`src/rtl/arb_pkg.sv`:
```
// Shared types, default sizing and helpers for the round-robin decode arbiter.
package arb_pkg;

  // Controller states: no grant outstanding, or a grant being held.
  typedef enum logic {
    IDLE = 1'b0,
    HOLD = 1'b1
  } arb_state_e;

  // Default sizing: 16 requesters, 4-bit index, 8-cycle hold timeout.
  localparam int N_DEF        = 16;
  localparam int IW_DEF       = 4;
  localparam int HOLD_MAX_DEF = 8;

  // Widest supported requester count; helpers are sized for it and sliced by users.
  localparam int N_MAX  = 16;
  localparam int IW_MAX = 4;

  // Binary index to one-hot select line, sized for the widest configuration.
  function automatic logic [N_MAX-1:0] idx_to_onehot(input logic [IW_MAX-1:0] idx);
    logic [N_MAX-1:0] oh;
    oh      = '0;
    oh[idx] = 1'b1;
    return oh;
  endfunction

endpackage

```
`src/rtl/rr_decode_arbiter_pick.sv`:
```
// Combinational rotating-priority search: the first candidate at or after
// start_idx (ascending, wrapping) wins; one index can optionally be excluded.
module rr_priority_pick
  import arb_pkg::*;
#(
  parameter int N  = N_DEF,
  parameter int IW = IW_DEF
) (
  input  logic [N-1:0]  eligible,
  input  logic [IW-1:0] start_idx,
  input  logic          excl_en,
  input  logic [IW-1:0] excl_idx,
  output logic          found,
  output logic [IW-1:0] winner
);

  logic [N-1:0]  excl_mask;
  logic [N-1:0]  cand;
  logic [N-1:0]  rotated;
  logic [IW-1:0] offset;

  // Build the exclusion mask (only the pre-empted owner is ever excluded).
  always_comb begin
    excl_mask = '0;
    if (excl_en) begin
      excl_mask[excl_idx] = 1'b1;
    end
  end

  assign cand = eligible & ~excl_mask;

  // Rotate candidates so start_idx lands at bit 0; N is a power of two so
  // the IW-bit addition wraps modulo N for free.
  always_comb begin
    rotated = '0;
    for (int k = 0; k < N; k++) begin
      rotated[k] = cand[IW'(start_idx + IW'(k))];
    end
  end

  // Lowest set bit of the rotated vector is the nearest candidate.
  always_comb begin
    found  = 1'b0;
    offset = '0;
    for (int k = N - 1; k >= 0; k--) begin
      if (rotated[k]) begin
        found  = 1'b1;
        offset = IW'(k);
      end
    end
  end

  // Rotate the winning offset back into an absolute requester index.
  assign winner = start_idx + offset;

endmodule

```
`src/rtl/rr_decode_arbiter.sv`:
```
// Round-robin arbiter driving a one-hot select decoder bank. The owner keeps
// the grant while it stays eligible, subject to an optional hold timeout that
// hands the resource to a waiting competitor.
module rr_decode_arbiter
  import arb_pkg::*;
#(
  parameter int N        = N_DEF,
  parameter int IW       = IW_DEF,
  parameter int HOLD_MAX = HOLD_MAX_DEF
) (
  input  logic          clk,
  input  logic          rst,
  input  logic          enable,
  input  logic [N-1:0]  req,
  input  logic [N-1:0]  mask,
  output logic [N-1:0]  grant,
  output logic [IW-1:0] grant_idx,
  output logic          grant_valid,
  output logic          preempt
);

  // Hold counter only needs to reach HOLD_MAX (or 1 when the timeout is off).
  localparam int            CW       = (HOLD_MAX < 2) ? 1 : $clog2(HOLD_MAX + 1);
  localparam logic [CW-1:0] CNT_SAT  = (HOLD_MAX == 0) ? CW'(1) : CW'(HOLD_MAX);
  localparam logic [IW-1:0] LAST_RST = IW'(N - 1);

  arb_state_e    state;
  arb_state_e    state_n;
  logic [IW-1:0] last_idx;
  logic [IW-1:0] last_n;
  logic [IW-1:0] idx_n;
  logic [CW-1:0] hold_cnt;
  logic [CW-1:0] cnt_n;
  logic          valid_n;
  logic          preempt_n;

  logic [N-1:0]     eligible;
  logic [N_MAX-1:0] owner_oh;
  logic [N_MAX-1:0] grant_oh_n;
  logic             owner_elig;
  logic             others;
  logic             timeout_hit;
  logic             excl_en;
  logic [IW-1:0]    start_idx;
  logic             found;
  logic [IW-1:0]    winner;

  assign eligible = req & mask;

  // While holding, last_idx is the current owner.
  assign owner_oh    = idx_to_onehot(IW_MAX'(last_idx));
  assign owner_elig  = eligible[last_idx];
  assign others      = |(eligible & ~owner_oh[N-1:0]);
  assign timeout_hit = (HOLD_MAX != 0) && (hold_cnt == CNT_SAT);

  // Exclude the owner only when the timeout is what forces the new search.
  assign excl_en   = (state == HOLD) && owner_elig && timeout_hit && others;
  assign start_idx = last_idx + IW'(1);

  rr_priority_pick #(
    .N  (N),
    .IW (IW)
  ) u_pick (
    .eligible  (eligible),
    .start_idx (start_idx),
    .excl_en   (excl_en),
    .excl_idx  (last_idx),
    .found     (found),
    .winner    (winner)
  );

  // Next-state and next-output decision for the grant controller.
  always_comb begin
    state_n   = state;
    last_n    = last_idx;
    idx_n     = grant_idx;
    cnt_n     = hold_cnt;
    valid_n   = grant_valid;
    preempt_n = 1'b0;

    unique case (state)
      IDLE: begin
        if (enable && found) begin
          state_n = HOLD;
          last_n  = winner;
          idx_n   = winner;
          cnt_n   = CW'(1);
          valid_n = 1'b1;
        end
      end

      HOLD: begin
        if (!enable) begin
          // Drop the grant but remember the owner for rotation on resume.
          state_n = IDLE;
          valid_n = 1'b0;
        end else if (!owner_elig) begin
          // Owner released or was masked off: hand over back-to-back if possible.
          if (found) begin
            last_n  = winner;
            idx_n   = winner;
            cnt_n   = CW'(1);
          end else begin
            state_n = IDLE;
            valid_n = 1'b0;
          end
        end else if (excl_en) begin
          // Owner overstayed while someone else waits: force the hand-over.
          last_n    = winner;
          idx_n     = winner;
          cnt_n     = CW'(1);
          preempt_n = 1'b1;
        end else if (hold_cnt < CNT_SAT) begin
          // Saturating count so a late competitor triggers the timeout at once.
          cnt_n = hold_cnt + CW'(1);
        end
      end

      default: begin
        state_n = IDLE;
        valid_n = 1'b0;
      end
    endcase
  end

  assign grant_oh_n = idx_to_onehot(IW_MAX'(idx_n));

  // Controller state and registered outputs; grant is decoded from the index.
  always_ff @(posedge clk) begin
    if (rst) begin
      state       <= IDLE;
      last_idx    <= LAST_RST;
      hold_cnt    <= '0;
      grant       <= '0;
      grant_idx   <= '0;
      grant_valid <= 1'b0;
      preempt     <= 1'b0;
    end else begin
      state       <= state_n;
      last_idx    <= last_n;
      hold_cnt    <= cnt_n;
      grant       <= valid_n ? grant_oh_n[N-1:0] : '0;
      grant_idx   <= idx_n;
      grant_valid <= valid_n;
      preempt     <= preempt_n;
    end
  end

endmodule

```
`config.mk`:
```
export PLATFORM = ihp-sg13g2
export DESIGN_NAME = rr_decode_arbiter
export DESIGN_NICKNAME = d
export VERILOG_FILES = /design/src/rtl/arb_pkg.sv /design/src/rtl/rr_decode_arbiter_pick.sv /design/src/rtl/rr_decode_arbiter.sv
export SDC_FILE = /design/constraint.sdc
export NUM_CORES = 1
export LEC_CHECK = 0
export BUFFER_PORTS_ARGS = -buffer_cell sg13g2_buf_4
export CORE_MARGIN = 17
export CORE_UTILIZATION = 35
export DETAILED_ROUTE_END_ITERATION = 10
export GPL_TIMING_DRIVEN = 0
export HOLD_SLACK_MARGIN = 0.08
export PLACE_DENSITY = 0.59
export SLEW_MARGIN = 10
export SYNTH_ARGS = -nofsm -noshare
export SYNTH_HDL_FRONTEND = slang
export SYNTH_SLANG_ARGS = --single-unit
```
`constraint.sdc`:
```
create_clock -name clk -period 5.6 [get_ports clk]
set_clock_uncertainty 0.2 [all_clocks]
set_input_delay 0 -clock clk [delete_from_list [all_inputs] [get_ports clk]]
set_output_delay 0 -clock clk [all_outputs]
set_load 0.1 [all_outputs]
```
Word level (Yosys, flattened, before mapping)
Index checks and enable logic that the tools add are counted.

Register bits: 31. Input bits: 35. Output and inout port bits: 22. Logic and storage cells: 173.

Add/sub/neg operators: 18. $lt $le $gt $ge: 21. Equality and inequality tests: 6. Mux-type cells: 101. Bitwise gates (word level): 9. Reduce and logical (&&, ||, !) cells: 11.

Operator list (number): 2-to-1 mux 4 bit (32); less-than comparator 4 x 5 -> 1 bit, second input constant (18); binary-select mux 1 bit (select 4 bit) (17); AND 16 bit (3); 2-to-1 mux 1 bit (44); adder 4 bit, second input constant (8); inverter 16 bit (2); one-hot mux 4 bit (2 select lines) (3); adder 4 x 3 -> 4 bit, second input constant (4); 2-to-1 mux 16 bit (1); OR reduction 16 bit (1); adder 4 x 1 -> 4 bit, second input constant (3); adder 4 x 2 -> 4 bit, second input constant (2); demux 1 bit (select 4 bit) (2); greater-or-equal comparator 4 x 1 -> 1 bit, second input constant (2); AND reduction 4 bit (2); logical AND 1 bit (6); adder 4 bit (1); equality test 4 bit, second input constant (1); less-than comparator 4 bit, second input constant (1); inequality test 2 bit, second input constant (2); inequality test 4 x 2 -> 1 bit, second input constant (1); inverter 1 bit (4); one-hot mux 1 bit (2 select lines) (2); other kinds (4) (4).

Logic depth before layout (Yosys ltp)
Gate-level depths: netlist of run 1.

Depth after elaboration: 38. Gate-level depth with buffers: 18. Gate-level depth less buffers: 13.

Hierarchy
From an unflattened synthesis of run 1, not the netlist that was laid out.

Cell total of the unflattened synthesis: 439. Area, all modules: 6348.2 µm².

Modules (own cells, without submodules): rr_decode_arbiter (instances 1, cells an instance 221, area each 3436.3 µm², sequential area each 1518.7 µm²); rr_priority_pick (instances 1, cells an instance 218, area each 2912.0 µm², sequential area each 0.0 µm²).

Worst setup path before layout of run 1
OpenSTA, ideal clock, no wires.

Path type: register to register. Start point: register last_idx[3]. End point: register grant_idx[3]. Arrival: 2.195 ns. Data required time: 5.283 ns. Path slack: 3.088 ns. Stages on the path, launching flop included: 17. Period minus slack after synthesis: 2.512 ns. Cell sequence: dfrbpq_1 -> buf_8 -> nor2b_2 -> buf_8 -> nand3_1 -> a221oi_1 -> nand4_1 -> a221oi_1 -> or3_1 -> a221oi_1 -> o21ai_1 -> a21oi_1 -> or3_1 -> a221oi_1 -> buf_4 -> buf_16 -> and2_1.

Longest elaborated chain between the ends: 34. Elaborated cells on any way between the ends: 104. Those cells by class: 17 x add/sub; 2 x order compare; 75 x mux; 4 x bitwise; 6 x reduce/logical.

RTL lines: start, declared (RTL line rr_decode_arbiter.sv:29) `logic [IW-1:0] last_idx;`; start signal, assigned (RTL line rr_decode_arbiter.sv:140) `last_idx <= last_n;`; less-than comparator 4 x 5 -> 1 bit (not written as such) or greater-or-equal comparator 4 x 1 -> 1 bit (tied branches) (RTL line arb_pkg.sv:23, rr_decode_arbiter_pick.sv:26); logical AND 1 bit (not written as such) (RTL line arb_pkg.sv:23, rr_decode_arbiter_pick.sv:26); 2-to-1 mux 1 bit (not written as such) (RTL line arb_pkg.sv:23, rr_decode_arbiter_pick.sv:26); demux 1 bit (select 4 bit) (RTL line arb_pkg.sv:23, rr_decode_arbiter_pick.sv:26); inverter 16 bit (RTL line rr_decode_arbiter.sv:53) `assign others = |(eligible & ~owner_oh[N-1:0]);`; AND 16 bit (RTL line rr_decode_arbiter.sv:53); OR reduction 16 bit (RTL line rr_decode_arbiter.sv:53); logical AND 1 bit (RTL line rr_decode_arbiter.sv:57) `assign excl_en = (state == HOLD) && owner_elig && timeout_hit && others;`; [... 3 more ...]; binary-select mux 1 bit (select 4 bit) (RTL line rr_decode_arbiter_pick.sv:37) `rotated[k] = cand[IW'(start_idx + IW'(k))];`; 2-to-1 mux 1 bit (not written as such) (RTL line rr_decode_arbiter_pick.sv:37); 2-to-1 mux 4 bit (16 in series) (RTL line rr_decode_arbiter_pick.sv:46) `if (rotated[k]) begin`; adder 4 bit (RTL line rr_decode_arbiter_pick.sv:54) `assign winner = start_idx + offset;`; 2-to-1 mux 4 bit, on equally long branches (RTL line rr_decode_arbiter.sv:99, rr_decode_arbiter.sv:107); 2-to-1 mux 4 bit (RTL line rr_decode_arbiter.sv:97) `end else if (!owner_elig) begin`; 2-to-1 mux 4 bit (RTL line rr_decode_arbiter.sv:93) `if (!enable) begin`; one-hot mux 4 bit (2 select lines) * (RTL line rr_decode_arbiter.sv:81) `unique case (state)`; end signal, assigned (RTL line rr_decode_arbiter.sv:143) `grant_idx <= idx_n;`; end, declared (RTL line rr_decode_arbiter.sv:17) `output logic [IW-1:0] grant_idx,`.

Every way passes the cells marked *; elsewhere a longest branch is shown, timed or not. The select of a mux whose other input is x is not followed. A chain may end at the register's enable or synchronous reset.

Worst setup path in the final report of run 1
Start point: register last_idx[1]. End point: register grant_idx[3].

Same word-level chain as after synthesis.

==> results.py, run 1 <==
metrics = {
    "yosys": {
        "synth.distinct_cells": 39,
        "synth_area_per_cell_sq_um": 14.6,
        "synth_top_area_frac": 0.207,
        "ys_seq_area_frac": 0.207,
        "post-synth-top-count-cell": "nand2_1",
        "synth_area_leaders": "dfrbpq_1 21%, mux4_1 17%, nand2_1 4.9%",
        "yosys_warnings": 1,
        "synth_area_sq_um": 7350,
        "synth_flop_cell": "dfrbpq_1",
        "synthTopCellsByCount": "50 x nand2_1, 38 x nor2_1, 37 x and2_1",
        "synth-seq-cells": 31,
        "yosys.area.top_type": "dfrbpq_1",
        "synth_cells": 504,
    },
    "grt": {
        "grt_max_degree": 9,
        "grt_first_pass_wirelength_mm": 32.5,
        "grt-ovfl-total": 0,
        "grt_usage": 0.0904,
        "antenna_found_initial": 0,
        "grt_pass1_vias": 4494,
    },
    "critical_path": {
        "cp_max_fo": 8,
        "arrival_ps": 3720,
        "path_class": "reg -> reg",
        "cp.required_ps": 5450,
        "critical_path.startpoint": "last_idx[1]",
        "reg2reg_slack_ps": 1730,
        "setup.worst_path.end_class": "register",
        "startpoint_type": "register",
        "reg2reg_from": "last_idx[1]",
    },
    "route": {
        "drt-vias-per-instance": 7.14,
        "drt_iter0_markers": 400,
        "drc_errors": 0,
        "routed_wl_mm": 21.3,
        "ant_nets": 0,
        "wire_per_inst_um": 33.5,
        "drtPass1Iterations": 5,
        "via_count": 4527,
    },
    "cts": {
        "clock_latency_ps": 170,
        "cts_setup_buffers": 0,
        "ctsHtreeMaxLevel": 3,
        "clock_path_buffers": 2,
        "clk_pin_slew_worst_paths_ps": 20,
        "cts_tree": "built",
        "cts-resized-gates": 0,
        "cts_buffers": 9,
        "cts-root-buf": "buf_8",
        "clkSinkCount": 31,
    },
    "placed_design": {
        "post-place-ws_ps": 1800,
        "numPlacedInstances": 622,
        "gp_congestion": 0.526,
        "io_buffers": 55,
        "hpwl_mm": 17.7,
    },
    "sta": {
        "finalSetupViolCount": 0,
        "post-route-period-util": 0.691,
        "fin_crit_ps": 3870,
        "report.final.hold_viol_count": 0,
        "fmax_ghz": 0.258,
        "drv_fanout": 0,
        "relSlewSlack": 0.859,
        "rsz0062_at_grt": "no",
        "drv_slew": 0,
        "max_slew.worst_pin.slew_ps": 354,
        "worst_slack_ps": 1730,
        "setup_tns_ps": 0,
    },
    "finish": {
        "layout.cells.non_filler": 634,
        "nNetsFinal": 670,
        "diodes": 0,
        "syn2layout_area_growth_pct": 20.5,
        "drive_gt1_frac": 0.166,
    },
    "die": {
        "die-area_sq_um": 32000,
        "initial_utilization": 0.364,
        "io_pins": 57,
        "core_region_area_sq_um": 20200,
        "n_tap_cell": 0,
        "die_w_um": 179,
        "fp.dieH_um": 179,
        "fp-row-count": 37,
    },
    "power": {
        "internal_power_uw": 1010,
        "vdd_drop_max_mv": 3.38,
        "finalPower_uw": 1770,
        "seqPwrFrac": 0.205,
        "clockPowerShare": 0.102,
        "p_leak_uw": 0.750,
        "p_sw_uw": 759,
        "powerDensity_nw_per_um2": 199,
        "p_sw_frac": 0.430,
        "power_frac_comb": 0.694,
    },
    "job": {
        "cap_violations": 0,
    },
    "worst_hold_path": {
        "worstHoldStart": "hold_cnt[3]",
        "min_path_type": "reg -> reg",
    },
    "status": {
        "outcome": "finished clean",
    },
}
## placed cells by master (no fill, tap or decap), types with 8 or more instances in the layout
| master | n |
|---|---|
| buf_4 | 61 |
| buf_1 | 52 |
| nand2_1 | 50 |
| nor2_1 | 38 |
| and2_1 | 37 |
| mux4_1 | 33 |
| dfrbpq_1 | 31 |
| tiehi | 31 |
| a21oi_1 | 29 |
| o21ai_1 | 29 |
| nand3_1 | 21 |
| a22oi_1 | 19 |
| a221oi_1 | 18 |
| mux2_1 | 17 |
| buf_8 | 16 |
| nor3_1 | 16 |
| buf_2 | 13 |
| inv_1 | 12 |
| and4_1 | 12 |
| nor4_1 | 11 |
| nand2b_1 | 11 |
| or3_1 | 11 |
| nand3b_1 | 9 |
| nor2b_1 | 8 |
## worst max-delay path: stages, from the launching register on
cell and delay, ps:
dfrbpq_1 180, buf_8 80, buf_16 70, buf_1 200, buf_4 180, buf_1 250, buf_2 170, buf_1 210
mux4_1 210, nand2_1 60, and4_1 190, nand2_1 110, nor4_1 240, nand4_1 290, nand2b_1 90, buf_2 90
buf_1 160, a21oi_1 90, a221oi_1 170, buf_4 160, buf_16 80, buf_1 160, and2_1 130
## timing repair
item                                    CTS  global route
endpoints found under the setup margin    0             0
endpoints found under the hold margin    13             0
hold buffers                              2             0
## registers in the layout (all words and copies together), names as in the netlist
name,cells
grant,16
last_idx,4
grant_idx,4
grant_valid,1
state,1
hold_cnt,4
preempt,1
## kinds of logic after synthesis
| kind of cell | after synthesis | share of synthesized area |
|---|---|---|
| AO/OA/AOI/OAI | 102 | 0.147 |
| XOR/XNOR | 7 | 0.0138 |
| flip-flops | 31 | 0.207 |
| buffers and inverters | 60 | 0.0921 |
| multiplexers | 50 | 0.213 |
| other | 1 | 0.000987 |
| AND/OR/NAND/NOR | 253 | 0.326 |
## worst paths after layout
| path | end | cells past startpoint |
|---|---|---|
| max | grant_idx[3] | 22 |
| min | hold_cnt[3] | 2 |
| max reg2reg | grant_idx[3] | 22 |
| min reg2reg | hold_cnt[3] | 2 |
## area by class of cell
class,instances,area [sq um]
multi-input cells,412,5150
plain buffers,47,599
flip-flops and latches,31,1520
inverters,13,78.0
clock buffers,9,212
tie cells,31,225
clock inverters,1,5.44
fillers,1294,11300
repair buffers,90,1070
## power by group through the flow
stage | clock network [uW] | registers [uW] | logic, uW
global route | 195 | 364 | 1320
global placement | 0 | 363 | 1150
CTS | 184 | 362 | 1210
finish | 179 | 362 | 1220
detailed placement | 0 | 364 | 1200
floorplan | 0 | 450 | 826
## per-layer routing
layer	vias up	global-route usage	wire (um)
Metal3	222	0.143	9550
Metal1	2158	-	-
Metal5	-	0	9
Metal4	5	0.00310	1410
Metal2	2142	0.224	10300
## stage by stage
stage / hold slack, ps / instance area (sq um) / utilization
2_1_floorplan: -86.3 / 7570 / -
6_report: 115 / 8860 / 0.438
3_5_place_dp: -46.7 / 8610 / 0.426
4_1_cts: 114 / 8860 / 0.438
5_1_grt: 139 / 8860 / 0.438
3_3_place_gp: 2.43 / 8370 / 0.414
No activity file was read; power rests on OpenSTA's default activity.
==> run 2: changes to the inputs <==
Settings changed: PLACE_DENSITY 0.59 to 0.61.
Clock period 5.6 ns to 3.3 ns, I/O delays scaled along.
==> results.py, run 2 (same netlist as run 1, synthesis figures left out) <==
metrics = {
    "status": {
        "outcome": "finished clean",
    },
    "placed_design": {
        "gp_congestion": 0.546,
        "hpwl_mm": 16.4,
        "post-place-ws_ps": -343,
        "io_buffers": 55,
    },
    "finish": {
        "diodes": 0,
        "layout.area.seq_sq_um": 1520,
        "mostFrequentLayoutCells": "69 x buf_4, 50 x nand2_1, 47 x buf_1",
        "drive_gt1_frac": 0.217,
        "multi_input_area_sq_um": 5240,
        "syn2layout_area_growth_pct": 24.9,
        "filler_cell_count": 1240,
        "nNetsFinal": 690,
        "largest_reg_flops": 16,
        "utilization": 0.454,
        "regMostFlops": "grant",
        "layout.cells.most_common": "buf_4",
    },
    "sta": {
        "fin_crit_ps": 3100,
        "post-route-period-util": 0.939,
        "drv_slew": 0,
        "max_slew.worst_pin.slew_ps": 316,
        "fmax_ghz": 0.323,
        "relSlewSlack": 0.874,
        "finalSetupViolCount": 0,
        "drv_fanout": 0,
        "setup_tns_ps": 0,
        "report.final.hold_viol_count": 0,
        "worst_slack_ps": 201,
    },
    "grt": {
        "grt_usage": 0.0866,
        "grt_first_pass_wirelength_mm": 31.6,
        "grt_pass1_vias": 4537,
        "grt_max_degree": 9,
        "grt-ovfl-total": 0,
        "antenna_found_initial": 0,
    },
    "die": {
        "core_region_area_sq_um": 20200,
        "initial_utilization": 0.364,
        "fp-row-count": 37,
        "die_w_um": 179,
        "n_tap_cell": 0,
        "fp.dieH_um": 179,
        "die-area_sq_um": 32000,
        "io_pins": 57,
    },
    "critical_path": {
        "cp_max_fo": 8,
        "reg2reg_slack_ps": 200,
        "arrival_ps": 2940,
        "path_class": "reg -> reg",
        "setup.worst_path.end_class": "register",
        "cp.required_ps": 3140,
        "startpoint_type": "register",
    },
    "power": {
        "vdd_drop_max_mv": 6.13,
        "powerDensity_nw_per_um2": 342,
        "p_leak_uw": 0.743,
    },
    "cts": {
        "clock_latency_ps": 170,
        "clk_pin_slew_worst_paths_ps": 20,
        "cts_buffers": 9,
        "clkSinkCount": 31,
        "ctsHtreeMaxLevel": 3,
        "cts-root-buf": "buf_8",
        "clock_path_buffers": 2,
        "cts_tree": "built",
    },
    "job": {
        "cap_violations": 0,
    },
    "route": {
        "wire_per_inst_um": 31.2,
        "wl_metal4_mm": 1.80,
        "via_count": 4601,
        "metal2Wirelength_mm": 9.35,
        "drc_errors": 0,
        "dr_wl_metal3_mm": 9.26,
        "drt-vias-per-instance": 7.04,
        "ant_nets": 0,
        "drtPass1Iterations": 5,
        "routed_wl_mm": 20.4,
        "drt_iter0_markers": 410,
    },
    "worst_hold_path": {
        "min_path_type": "reg -> reg",
    },
}
## run 2: cell count changes in the layout (fill, tap and decap cells not counted), sizes merged
cell	before	now
buf	144	164
## run 2: repair_timing
item                                    CTS  global route
endpoints found under the setup margin   18            19
hold buffers                              2             0
setup buffers                             8            12
resized for setup                        12            29
gates cloned                              0             0
endpoints found under the hold margin    14             0
pin swaps                                 6            12
## run 2: path summary, 6_finish.rpt
check / startpoint / endpoint / depth (start not counted)
max: last_idx[1] / grant[10] / 19
min: hold_cnt[3] / hold_cnt[3] / 2
max reg2reg: last_idx[1] / grant[10] / 19
min reg2reg: hold_cnt[3] / hold_cnt[3] / 2
## run 2: critical path, stage by stage, from the launching register on
cell      delay (ps)
dfrbpq_1         180
buf_8             80
inv_2            110
buf_8            120
buf_4            150
buf_2            130
buf_4            140
mux4_1           120
mux4_1           190
and3_1           120
nand3_1           80
nor4_1           140
a221oi_1         150
o21ai_1          210
buf_1            140
xor2_1           140
xnor2_1          160
a21o_1           140
buf_2            110
and4_1           160
## run 2: report_power, final
group          internal, uW  total (uW)  switching [uW]
logic                  1010        2220            1210
clock network           200         305             104
registers               592         612            20.3
total                  1800        3140            1330
## run 2: metal layers
| layer | global-route usage | part of all wire |
|---|---|---|
| Metal2 | 0.214 | 0.46 |
| Metal3 | 0.138 | 0.45 |
| Metal4 | 0.00267 | 0.088 |
| Metal5 | 0 | 0.00054 |
## run 2: cell type report
type	count	area share
clock inverter	1	0.000593
tie	31	0.0245
sequential	31	0.165
multi-input combinational	412	0.570
timing repair buffer	110	0.142
buffer	47	0.0654
inverter	13	0.00850
clock buffer	9	0.0231
## run 2: per-stage QoR
step	instances	total power [uW]	cell area (sq um)	hold slack (ps)
3_3_place_gp	589	2570	8370	1.30
3_5_place_dp	622	2640	8610	-42.7
4_1_cts	642	3000	8960	124
2_1_floorplan	534	2160	7570	-86.3
5_1_grt	654	3330	9180	135
6_report	654	3140	9180	115
==> run 3: changes to the inputs <==
Settings changed: CORE_ASPECT_RATIO set to 1.5.
==> results.py, run 3 (same netlist as run 1, synthesis figures left out) <==
metrics = {
    "cts": {
        "clkSinkCount": 31,
        "clock_latency_ps": 170,
        "cts_tree": "built",
        "clk_pin_slew_worst_paths_ps": 30,
        "ctsHtreeMaxLevel": 3,
        "clock_path_buffers": 2,
        "cts_buffers": 9,
        "cts-root-buf": "buf_8",
    },
    "job": {
        "cap_violations": 0,
    },
    "sta": {
        "worst_slack_ps": 90.4,
        "fin_crit_ps": 3210,
        "fmax_ghz": 0.312,
        "drv_slew": 0,
        "report.final.hold_viol_count": 0,
        "drv_fanout": 0,
        "max_slew.worst_pin.slew_ps": 320,
        "finalSetupViolCount": 0,
        "hold_ws_ps": 114,
        "relSlewSlack": 0.873,
        "post-route-period-util": 0.973,
    },
    "worst_hold_path": {
        "min_path_type": "reg -> reg",
        "worstHoldStart": "hold_cnt[3]",
    },
    "power": {
        "p_sw_uw": 1370,
        "p_sw_frac": 0.429,
        "seqPwrFrac": 0.191,
        "internal_power_uw": 1830,
        "powerDensity_nw_per_um2": 345,
        "power_frac_comb": 0.715,
        "clockPowerShare": 0.094,
        "p_leak_uw": 0.749,
        "vdd_drop_max_mv": 6.10,
    },
    "critical_path": {
        "critical_path.startpoint": "last_idx[1]",
        "cp_max_fo": 8,
        "rr_worst_depth": 22,
        "setup.worst_path.end_class": "register",
        "endpoint": "grant_idx[3]",
        "slowest_stage": "mux4_1",
        "reg2reg_to": "grant_idx[3]",
        "max_stage_delay_ps": 210,
        "cp_num_buf_inv": 11,
        "arrival_ps": 3060,
        "cp_top_family": "buffers and inverters",
        "reg2reg_from": "last_idx[1]",
        "startpoint_type": "register",
        "cp.required_ps": 3150,
        "cp_cell_sequence": "buf_8 > buf_2 > buf_2 > buf_4 > buf_4 > mux4_1 > buf_1 > a21oi_1 > a22oi_1 > buf_4 > buf_1 > or3_1 > nor3_1 > a22oi_1 > o21ai_1 > a21oi_2 > or3_1 > a221oi_1 > buf_4 > buf_16 > buf_4 > and2_1",
        "reg2reg_slack_ps": 90,
        "path_class": "reg -> reg",
        "path_depth": 22,
        "cp_common_cell": "buf_4",
    },
    "grt": {
        "grt-ovfl-total": 0,
        "grt_usage": 0.0901,
        "grt_first_pass_wirelength_mm": 32.5,
        "grt_pass1_vias": 4574,
        "antenna_found_initial": 0,
        "grt_max_degree": 9,
    },
    "finish": {
        "layout.cells.non_filler": 662,
        "utilization": 0.455,
        "nNetsFinal": 698,
        "largest_reg_flops": 16,
        "final_cell_area_sq_um": 9310,
        "layout.area.seq_sq_um": 1520,
        "drive_gt1_frac": 0.222,
        "diodes": 0,
        "regMostFlops": "grant",
        "multi_input_area_sq_um": 5260,
        "mostFrequentLayoutCells": "68 x buf_4, 52 x buf_1, 50 x nand2_1",
        "syn2layout_area_growth_pct": 26.6,
        "layout.cells.most_common": "buf_4",
        "filler_cell_count": 1279,
    },
    "placed_design": {
        "gp_congestion": 0.517,
        "placed_area_sq_um": 8610,
        "io_buffers": 55,
        "hpwl_mm": 18.1,
        "numPlacedInstances": 622,
        "post-place-ws_ps": -642,
    },
    "die": {
        "die_w_um": 152,
        "die-area_sq_um": 32200,
        "initial_utilization": 0.360,
        "fp.dieH_um": 212,
        "fp-row-count": 46,
        "io_pins": 57,
        "core_region_area_sq_um": 20400,
        "n_tap_cell": 0,
    },
    "route": {
        "via_count": 4833,
        "drtPass1Iterations": 5,
        "drc_errors": 0,
        "ant_nets": 0,
        "drt_iter0_markers": 485,
        "drt-vias-per-instance": 7.30,
        "routed_wl_mm": 21.8,
        "wire_per_inst_um": 33.0,
    },
    "status": {
        "outcome": "finished clean",
    },
}
-- run 3: cell type report --
class | count | share of cell area
multi-input cells | 412 | 0.565
tie cells | 31 | 0.0242
flip-flops and latches | 31 | 0.163
clock inverters | 1 | 0.000585
repair buffers | 118 | 0.150
plain buffers | 47 | 0.0657
clock buffers | 9 | 0.0228
inverters | 13 | 0.00877
-- run 3: how the worst min path moves through the flow --
stage	to	slack, ps	cells past startpoint
after global routing	hold_cnt[3]	140	2
after global placement	hold_cnt[3]	3	3
after CTS	hold_cnt[3]	120	2
after floorplan	state	-90	2
after detailed placement	grant_idx[0]	-30	2
final	hold_cnt[3]	110	2
-- run 3: timing repair --
item                       in CTS  in global routing
cloned                          0                  0
gates resized for setup        18                 33
setup endpoints to repair      23                 18
hold endpoints to repair       14                  0
pin swaps                      10                 14
hold buffers                    2                  0
setup buffers                  12                 16
-- run 3: layer usage --
layer,track usage,wire length (um)
Metal2,0.243,10600
Metal3,0.114,7990
Metal4,0.0234,3260
Metal5,0,1
-- run 3: power groups by stage --
stage / combinational, uW / clock (uW) / sequential (uW)
2_1_floorplan: 1400 / 0 / 763
3_3_place_gp: 1970 / 0 / 618
3_5_place_dp: 2050 / 0 / 618
4_1_cts: 2120 / 310 / 614
5_1_grt: 2440 / 327 / 619
6_report: 2290 / 301 / 614
-- run 3: metrics by stage --
step	TNS, ps	power [uW]
5_1_grt	-822	3390
2_1_floorplan	0	2160
3_3_place_gp	0	2580
3_5_place_dp	-10210	2670
6_report	0	3210
4_1_cts	0	3040
-- run 3: worst register-to-register path, stage by stage (launching register included) --
cell and delay [ps]:
dfrbpq_1 190, buf_8 90, buf_2 90, buf_2 140, buf_4 150, buf_4 150
mux4_1 210, buf_1 100, a21oi_1 100, a22oi_1 110, buf_4 110, buf_1 70
or3_1 130, nor3_1 110, a22oi_1 150, o21ai_1 170, a21oi_2 70, or3_1 170
a221oi_1 150, buf_4 140, buf_16 70, buf_4 110, and2_1 100
